==> config.mk <==
export PLATFORM = ihp-sg13g2
export DESIGN_NAME = chk_frame_decoder
export DESIGN_NICKNAME = d
export VERILOG_FILES = /design/src/rtl/chk_frame_pkg.sv /design/src/rtl/chk_frame_decoder_sat_counter.sv /design/src/rtl/chk_frame_decoder.sv
export SDC_FILE = /design/constraint.sdc
export NUM_CORES = 1
export LEC_CHECK = 0
export ABC_AREA = 1
export BUFFER_PORTS_ARGS = -buffer_cell sg13g2_buf_2
export CAP_MARGIN = 20
export CORE_ASPECT_RATIO = 1.2
export CORE_MARGIN = 22
export CORE_UTILIZATION = 55
export CTS_CLUSTER_DIAMETER = 80
export CTS_CLUSTER_SIZE = 5
export DETAILED_ROUTE_END_ITERATION = 8
export PLACE_DENSITY = 0.79
export SLEW_MARGIN = 20
export SYNTH_ARGS = -nofsm -noshare
export SYNTH_HDL_FRONTEND = slang
export SYNTH_SLANG_ARGS = --single-unit
==> constraint.sdc <==
create_clock -name clk -period 1.8 [get_ports clk]
set_input_delay 0.18 -clock clk [delete_from_list [all_inputs] [get_ports clk]]
set_output_delay 0.18 -clock clk [all_outputs]
set_load 0.01 [all_outputs]
==> src/rtl/chk_frame_pkg.sv <==
// Shared constants, types and the check-word function for the frame decoder.
//   DATA_W / CHK_W : data and check bits per frame
//   DEF_CNT_W      : default statistics counter width
//   MASK           : per-check-bit data masks
//   state_e        : decoder FSM states
//   calc_chk       : check word of a data word
package chk_frame_pkg;

  localparam int unsigned DATA_W    = 12;
  localparam int unsigned CHK_W     = 4;
  localparam int unsigned DEF_CNT_W = 16;
  localparam int unsigned FRAME_W   = DATA_W + CHK_W;
  localparam int unsigned IDX_W     = $clog2(FRAME_W);

  localparam logic [DATA_W-1:0] MASK [CHK_W] = '{12'h0A5, 12'h3C3, 12'h5F0, 12'h90F};

  typedef enum logic [1:0] {
    IDLE  = 2'd0,
    SHIFT = 2'd1,
    HOLD  = 2'd2
  } state_e;

  // chk[k] is the parity of the data bits selected by MASK[k]
  function automatic logic [CHK_W-1:0] calc_chk(input logic [DATA_W-1:0] data);
    logic [CHK_W-1:0] chk;
    chk = '0;
    for (int k = 0; k < CHK_W; k++) begin
      chk[k] = ^(data & MASK[k]);
    end
    return chk;
  endfunction

endpackage

==> src/rtl/chk_frame_decoder_sat_counter.sv <==
// Saturating up-counter with synchronous active-low clear.
//   clk, rst_n : clock, synchronous active-low clear
//   inc_i      : count one event this cycle
//   cnt_o      : current count, sticks at all-ones
module chk_sat_counter #(
  parameter int unsigned CNT_W = 16
) (
  input  logic             clk,
  input  logic             rst_n,
  input  logic             inc_i,
  output logic [CNT_W-1:0] cnt_o
);

  logic [CNT_W-1:0] cnt_q;
  logic [CNT_W-1:0] cnt_d;

  // Increment unless already saturated
  always_comb begin
    cnt_d = cnt_q;
    if (inc_i && (cnt_q != '1)) begin
      cnt_d = cnt_q + CNT_W'(1);
    end
  end

  always_ff @(posedge clk) begin
    if (!rst_n) begin
      cnt_q <= '0;
    end else begin
      cnt_q <= cnt_d;
    end
  end

  assign cnt_o = cnt_q;

endmodule

==> src/rtl/chk_frame_decoder.sv <==
// Deserializes 16-bit frames (12 data + 4 check bits, LSB first), recomputes
// the check word and presents data/syndrome/error over valid/ready, keeping
// saturating frame, error and drop statistics.
//   clk, rst_n             : clock, synchronous active-low reset
//   ser_valid/data/sof     : serial input bit stream, sof marks bit 0
//   out_valid/out_ready    : decoded-frame handshake
//   out_data/out_syndrome  : received data, received^recomputed check
//   out_err                : syndrome is non-zero
//   frame_cnt/err_cnt/drop_cnt : delivered / delivered-with-error / dropped
//   resync                 : sticky, sof seen while mid-frame
module chk_frame_decoder
  import chk_frame_pkg::*;
#(
  parameter int unsigned CNT_W = DEF_CNT_W
) (
  input  logic              clk,
  input  logic              rst_n,
  input  logic              ser_valid,
  input  logic              ser_data,
  input  logic              ser_sof,
  output logic              out_valid,
  input  logic              out_ready,
  output logic [DATA_W-1:0] out_data,
  output logic [CHK_W-1:0]  out_syndrome,
  output logic              out_err,
  output logic [CNT_W-1:0]  frame_cnt,
  output logic [CNT_W-1:0]  err_cnt,
  output logic [CNT_W-1:0]  drop_cnt,
  output logic              resync
);

  state_e             state_q;
  logic [IDX_W-1:0]   idx_q;
  // Bit 15 is never stored: it is consumed directly on the final capture
  logic [FRAME_W-2:0] frame_q;

  logic              sof_c;
  logic              accept_c;
  logic              last_c;
  logic [DATA_W-1:0] rx_data_c;
  logic [CHK_W-1:0]  rx_chk_c;
  logic [CHK_W-1:0]  syn_c;
  logic              err_inc_c;
  logic              drop_inc_c;

  assign sof_c     = ser_valid & ser_sof;
  assign accept_c  = (state_q == HOLD) & out_valid & out_ready;
  assign last_c    = (idx_q == IDX_W'(FRAME_W - 1));
  assign rx_data_c = frame_q[DATA_W-1:0];
  assign rx_chk_c  = {ser_data, frame_q[FRAME_W-2:DATA_W]};
  assign syn_c     = rx_chk_c ^ calc_chk(rx_data_c);

  assign err_inc_c  = accept_c & out_err;
  // A sof in HOLD is only lost if the held frame is not leaving this cycle
  assign drop_inc_c = (state_q == HOLD) & sof_c & ~accept_c;

  // Frame FSM with registered outputs
  always_ff @(posedge clk) begin
    if (!rst_n) begin
      state_q      <= IDLE;
      idx_q        <= '0;
      frame_q      <= '0;
      out_valid    <= 1'b0;
      out_data     <= '0;
      out_syndrome <= '0;
      out_err      <= 1'b0;
      resync       <= 1'b0;
    end else begin
      case (state_q)
        IDLE: begin
          if (sof_c) begin
            frame_q[0] <= ser_data;
            idx_q      <= IDX_W'(1);
            state_q    <= SHIFT;
          end
        end
        SHIFT: begin
          if (sof_c) begin
            frame_q[0] <= ser_data;
            idx_q      <= IDX_W'(1);
            resync     <= 1'b1;
          end else if (ser_valid) begin
            if (last_c) begin
              out_data     <= rx_data_c;
              out_syndrome <= syn_c;
              out_err      <= |syn_c;
              out_valid    <= 1'b1;
              idx_q        <= '0;
              state_q      <= HOLD;
            end else begin
              frame_q[idx_q] <= ser_data;
              idx_q          <= idx_q + IDX_W'(1);
            end
          end
        end
        HOLD: begin
          if (accept_c) begin
            out_valid <= 1'b0;
            if (sof_c) begin
              frame_q[0] <= ser_data;
              idx_q      <= IDX_W'(1);
              state_q    <= SHIFT;
            end else begin
              state_q <= IDLE;
            end
          end
        end
        default: begin
          state_q   <= IDLE;
          idx_q     <= '0;
          out_valid <= 1'b0;
        end
      endcase
    end
  end

  chk_sat_counter #(.CNT_W(CNT_W)) u_frame_cnt (
    .clk  (clk),
    .rst_n(rst_n),
    .inc_i(accept_c),
    .cnt_o(frame_cnt)
  );

  chk_sat_counter #(.CNT_W(CNT_W)) u_err_cnt (
    .clk  (clk),
    .rst_n(rst_n),
    .inc_i(err_inc_c),
    .cnt_o(err_cnt)
  );

  chk_sat_counter #(.CNT_W(CNT_W)) u_drop_cnt (
    .clk  (clk),
    .rst_n(rst_n),
    .inc_i(drop_inc_c),
    .cnt_o(drop_cnt)
  );

endmodule

# [Word-level counts from Yosys, hierarchy flattened]
# Index checks and enable logic that the tools add are counted.
[totals] reg_bits=88 word_cells=87
[classes] eq_ne=13 bitwise_logic=11 add_sub_neg=4 n_lt_le_gt_ge=2 mux=27 n_reduce_logical=18
[op_table] op="$add A16 B1 Y16 const B" count=3
[op_table] op="$ne A16 B16 Y1 const B" count=3
[op_table] op="$reduce_xor A12 Y1" count=4
[op_table] op="$mux W4" count=5
[op_table] op="$bwmux W15" count=1
[op_table] op="$pmux W4 S3" count=1
[op_table] op="$reduce_and A4 Y1" count=3
[op_table] op="$mux W1" count=11
[op_table] op="$mux W2" count=5
[op_table] op="$ne A2 B2 Y1 const B" count=5
[op_table] op="$reduce_and A5 Y1" count=2
[op_table] op="$and A1 B1 Y1" count=6
[op_table] op="$ne A3 B3 Y1 const B" count=2
[op_table] op="$pmux W1 S3" count=2
[op_table] op="$pmux W2 S3" count=1
[op_table] op="$lt A4 B5 Y1 const B" count=1
[op_table] op="$add A4 B1 Y4 const B" count=1
[op_table] op="$demux W1 S4" count=1
[op_table] op="$eq A4 B4 Y1 const B" count=1
[op_table] op="$ge A4 B1 Y1 const B" count=1
[op_table] op="$logic_and A1 B1 Y1" count=4
[op_table] op="$not A1 Y1" count=4
[op_table] op="$reduce_and A2 Y1" count=2
[op_table] op="$reduce_or A4 Y1" count=1
[op_table] op="5 further kinds" count=5

# [Depth between registers and ports, before layout]
[depth] ltp_word=9 ltp_mapped=16 ltp_nobuf=15

# [Hierarchy]
# From an unflattened synthesis, not the netlist that was laid out.
[unflattened] cells_unflattened=612 hier_area_um2=8957.7
[by_module_without_submodules] module="chk_sat_counter" area_each_um2=1667.4 instances=3 cells_each=117
[by_module_without_submodules] module="chk_frame_decoder" area_each_um2=3955.4 instances=1 cells_each=261

# [Least setup slack after synthesis]
# No wires, ideal clock.
[synth_path] path_type="register to register" start="register u_drop_cnt.cnt_q[1] (netlist: u_drop_cnt.cnt_o[1])" end="register u_drop_cnt.cnt_q[0] (netlist: u_drop_cnt.cnt_o[0])" synth_period_minus_slack_ns=1.493 path_stages_with_launch=13 path_buffers=2 t_arrival_ns=1.371 slack_ns=0.307 required_time_ns=1.678 cell_sequence="dfrbpq_1 -> nand2_2 -> nor3_2 -> nand4_1 -> nor3_2 -> nand4_1 -> nor3_2 -> nand3_1 -> buf_4 -> buf_8 -> nand2_1 -> nand2_1 -> a21oi_2"
[synth_via] elab_chain_len=2
[synth_lines] item="start, declared" line_no="chk_frame_decoder_sat_counter.sv:14" text="logic [CNT_W-1:0] cnt_q;"
[synth_lines] item="start signal, assigned" line_no="chk_frame_decoder_sat_counter.sv:29" text="cnt_q <= cnt_d;"
[synth_lines] item="$ne A16 B16 Y1" line_no="chk_frame_decoder_sat_counter.sv:20" text="if (inc_i && (cnt_q != '1)) begin"
[synth_lines] item="$logic_and A1 B1 Y1" line_no="chk_frame_decoder_sat_counter.sv:20"
# No other way between the ends.
# A chain may end at the register's enable or synchronous reset.

# [Final worst setup path]
[layout_path] start="register u_drop_cnt.cnt_q[1] (netlist: u_drop_cnt.cnt_o[1])" end="register u_drop_cnt.cnt_q[5] (netlist: u_drop_cnt.cnt_o[5])"
[layout_via] elab_chain_len=2
[layout_lines] item="branches (longest 2 deep; another with $add A16 B1 Y16)"
# Several ways; the timed one is not identified.

==> results.txt <==
The max-slew headroom at the worst pin came out at around 89%. The global routing usage on Metal3 came out at 10.6%. For this run, the number of Yosys warnings is 1.

The worst path uses between 90% and 100% of the clock period. Net switching is about 16% of the power. The number of max-fanout violations in the final report came out at 1.

The worst setup path is launched from a flop. The number of placed cells counting well taps came out at slightly above 700. The count of buffers added on input and output ports is 72. The number of maximum-capacitance violations came out at 0. Metal2 is the most crowded layer. Grouping stages by cell kind, the critical path spends the most delay in simple AND/OR/NAND/NOR gates. The height of the die is roughly 180 µm. Global routing used ~7.5% of the available tracks. The per-cell via count in the routed design is ~5.4. TritonCTS built the clock tree.

Summing all flip-flop and latch instances after layout gives 4320 µm². The proportion of synthesized chip area in sequential cells came out at around 52%. The number of well-tap cells placed is 0. The wire length after detailed routing came out at about 16,000 µm.

The largest individual stage delay along the critical path comes from the cell sg13g2_dfrbpq_2. The total clock buffers created by CTS is 17. The path class of the tightest hold or removal check is input port to flop. The final reports fail on max-fanout violations. The number of antenna violations at the first check in global routing came out at 0. The number of diodes added for antenna fixing is 0.

The clock tree synthesis step divided the H-tree into 4 levels. The post-CTS clock slew at the launch and capture registers of the worst setup and hold paths is around 0.03 ns. The maximum clock path buffer count is 2. The arrival time at the worst endpoint is a little under 2 ns. Across all setup checks in the final design, the least slack found is between 0.06 and 0.07 ns. The worst setup path is of the flop to flop kind. The worst path buffer plus inverter count came out at 2. The number of synthesized register bits is between 80 and 90. The I/O pin total is 73. For this run, global-route usage on Metal4 was measured as 0%. Summed over all cells, the static leakage comes to 326 nW. The maximum ir drop on the vdd rail is between 5 and 6 mV. The final global-route overflow total is 0. The proportion of power drawn by combinational gates came out at about 4.8%.

The synthesized cell area came out at ~8300 µm². The detailed router placed approximately 4,200 vias in this run. The pin count of the biggest net entering global routing is 17. The synthesized area divided by synthesized cell count came out at 15.2 µm².

The achievable clock frequency came out at between 500 and 600 MHz. The most common flop cell mapped by yosys is sg13g2_dfrbpq_1. The hold buffer count at cts came out at 0. The delay of the slowest cell on the worst path came out at between 0.2 and 0.25 ns. Summing all multi-input logic gate instances after layout gives 3410 µm².

The number of sinks driven by the clock tree is 88. At the worst endpoint, the required time is 2.01 ns. Setup violations remaining at the end of the flow were counted as 0. The cell with the most instances on the worst path is sg13g2_nor3_2. The tightest hold path in the finished design has a slack of just over 0.09 ns. The count of non-filler cells in the finished layout came out at 777. The starting utilization of the core area came out at about 56%. The global-route wire length before repair came out at 24,300 µm. The worst-case clock skew came out at between 0.005 and 0.006 ns. Traced cell by cell, the critical path runs through nand2_2 -> nor3_2 -> nand4_1 -> nor3_2 -> nand4_1 -> nor3_2 -> nand3_1 -> buf_4 -> buf_2 -> nand2_1 -> nand2_2 -> a21oi_2. The post-route minimum period came out at 1.73 ns.

Global routing consumed, on the Metal2 layer, between 20% and 30% of the routing resources. The netlist uses 29 different library cells. The total power divided by cell area is around 390 nW/µm². The die area came out at about 28,000 µm². The final estimated routing congestion in global placement is 0.519. After the last flow step, the layout net total stands at ~780.

The clock network is responsible for ~29% of the overall power. After routing, the total negative slack on setup checks comes to 0 ns. The part of the power in registers came out at between 60% and 70%. The transition time at the pin with the least slew margin is 0.266 ns.

The tree is rooted in a sg13g2_buf_4. In the final layout, the share of cells above drive strength 1 is ~16%. The number of nets with antenna violations after detailed routing is 0.

The via count of the first global-routing pass is ~4,000. The instance count of the mapped netlist came out at between 500 and 600. Relative to the synthesized area, the layout overhead comes to 24.7%. The length of the first detailed-routing pass in iterations came out at 4. The placement row count came out at 35. In the routed design, unresolved DRC markers number 0. The analysis attributes to net switching a power of about 0.00066 W. The worst slack after detailed placement came out at about 0.015 ns. The clock insertion delay at the later pin of the skew report came out at roughly 0.33 ns.

The run finished, with violations left. The core region is roughly 15,000 µm². The max-slew violation total from the final report is 0. The DRC marker count from the first detailed-route iteration is 218.

The average detailed-routed wire length per instance is approximately 21 µm. In this run the horizontal extent of the chip is between 150 and 200 µm. The completed layout was analyzed and its total power is about 0.004 W. The biggest fanout along the worst timing path is 6. The layout has 717 filler cells. STA classifies the critical path endpoint as a flop. The total internal power came out at ~0.0034 W. The final-report hold violation count is 0. The detailed-placement wirelength estimate came out at around 12,000 µm.
area by class of cell:
cell class                      instances  share of cell area, %
Clock buffer                           17                   3.78
Multi-Input combinational cell        365                   32.8
Tie cell                               88                   6.15
Timing Repair Buffer                  141                   11.5
Clock inverter                          8                  0.420
Sequential cell                        88                   41.6
Inverter                               70                   3.69
synth_stat cells (4+ instances only):
cell / number / area (µm²)
sg13g2_nand3_1: 29 / 263
sg13g2_buf_4: 4 / 58.1
sg13g2_inv_1: 69 / 376
sg13g2_buf_1: 13 / 94.3
sg13g2_nand2_2: 8 / 87.1
sg13g2_xor2_1: 9 / 131
sg13g2_nor2b_1: 13 / 118
sg13g2_dfrbpq_1: 88 / 4310
sg13g2_nor3_2: 5 / 81.6
sg13g2_nor2_1: 47 / 341
sg13g2_nor3_1: 34 / 308
sg13g2_buf_2: 4 / 36.3
sg13g2_nand4_1: 4 / 43.5
sg13g2_a21oi_1: 80 / 726
sg13g2_o21ai_1: 39 / 354
sg13g2_nand2_1: 59 / 428
sg13g2_xnor2_1: 24 / 348
stage by stage:
stage                     utilization (%)  cell area, µm²
after floorplan                         -            8950
after global placement               65.2            9640
after detailed placement             65.2            9640
after CTS                            68.2           10100
after global routing                 70.2           10400
final                                70.2           10400
worst register-to-register path, stage delays in order (launching register included):
cell and delay, ns:
sg13g2_dfrbpq_2 0.21, sg13g2_nand2_2 0.07, sg13g2_nor3_2 0.13, sg13g2_nand4_1 0.20
sg13g2_nor3_2 0.15, sg13g2_nand4_1 0.18, sg13g2_nor3_2 0.18, sg13g2_nand3_1 0.10
sg13g2_buf_4 0.11, sg13g2_buf_2 0.10, sg13g2_nand2_1 0.07, sg13g2_nand2_2 0.06
sg13g2_a21oi_2 0.06
cell usage in the layout (no fill, tap or decap), drive strengths merged:
master,count
xor2,9
nand3,29
or2,1
inv,78
dfrbpq,88
nor4,1
nand3b,1
nand2,67
nor2b,15
tiehi,88
a21oi,81
xnor2,24
nor2,50
nor3,39
and3,1
nand4,4
o21ai,39
nand2b,1
buf,158
and2,3
metal layers:
| layer | wire length [µm] | vias up |
|---|---|---|
| Metal5 | 0 | - |
| Metal4 | 548 | 0 |
| Metal3 | 6290 | 104 |
| Metal2 | 9090 | 1868 |
| Metal1 | - | 2226 |
registers in the layout, summed over array words and instances (netlist names), 2 cells and up:
register / cells
out_syndrome: 4
u_frame_cnt.cnt_o: 16
out_data: 12
u_err_cnt.cnt_o: 16
frame_q: 15
u_drop_cnt.cnt_o: 16
idx_q: 4
state_q: 2
cells by family (layout without fill, tap and decap cells):
logic type | Yosys count | in the layout | share of synthesized area (%)
AO/OA/AOI/OAI | 120 | 120 | 13.1
XOR/XNOR | 33 | 33 | 5.76
buffers and inverters | 93 | 236 | 7.44
flip-flops | 88 | 88 | 51.8
other | 1 | 88 | 0.0872
AND/OR/NAND/NOR | 212 | 212 | 21.8
what timing repair did:
item / in CTS / in global routing
gates cloned: 0 / 0
pin swaps: 1 / 15
setup endpoints to repair: 1 / 39
gates resized for setup: 0 / 10
setup buffers: 1 / 33
worst paths after layout:
kind,startpoint,endpoint,slack (ns),cells after the start
min reg2reg,resync$_SDFFE_PN0P_,resync$_SDFFE_PN0P_,0.29,2
min,ser_valid,state_q[1]$_SDFFE_PN0P_,0.09,3
max reg2reg,u_drop_cnt.cnt_o[1]$_SDFFE_PN0P_,u_drop_cnt.cnt_o[5]$_SDFFE_PN0P_,0.07,12
max,u_drop_cnt.cnt_o[1]$_SDFFE_PN0P_,u_drop_cnt.cnt_o[5]$_SDFFE_PN0P_,0.07,12
power groups by stage:
stage	registers [W]	clock network [W]	logic, W
after floorplan	0.00272	0	0.000141
after global placement	0.00272	0	0.000181
after detailed placement	0.00272	0	0.000187
after CTS	0.00269	0.00121	0.000188
after global routing	0.00269	0.00128	0.000217
final	0.00269	0.00119	0.000194
Power figures use the tool's default switching activity.
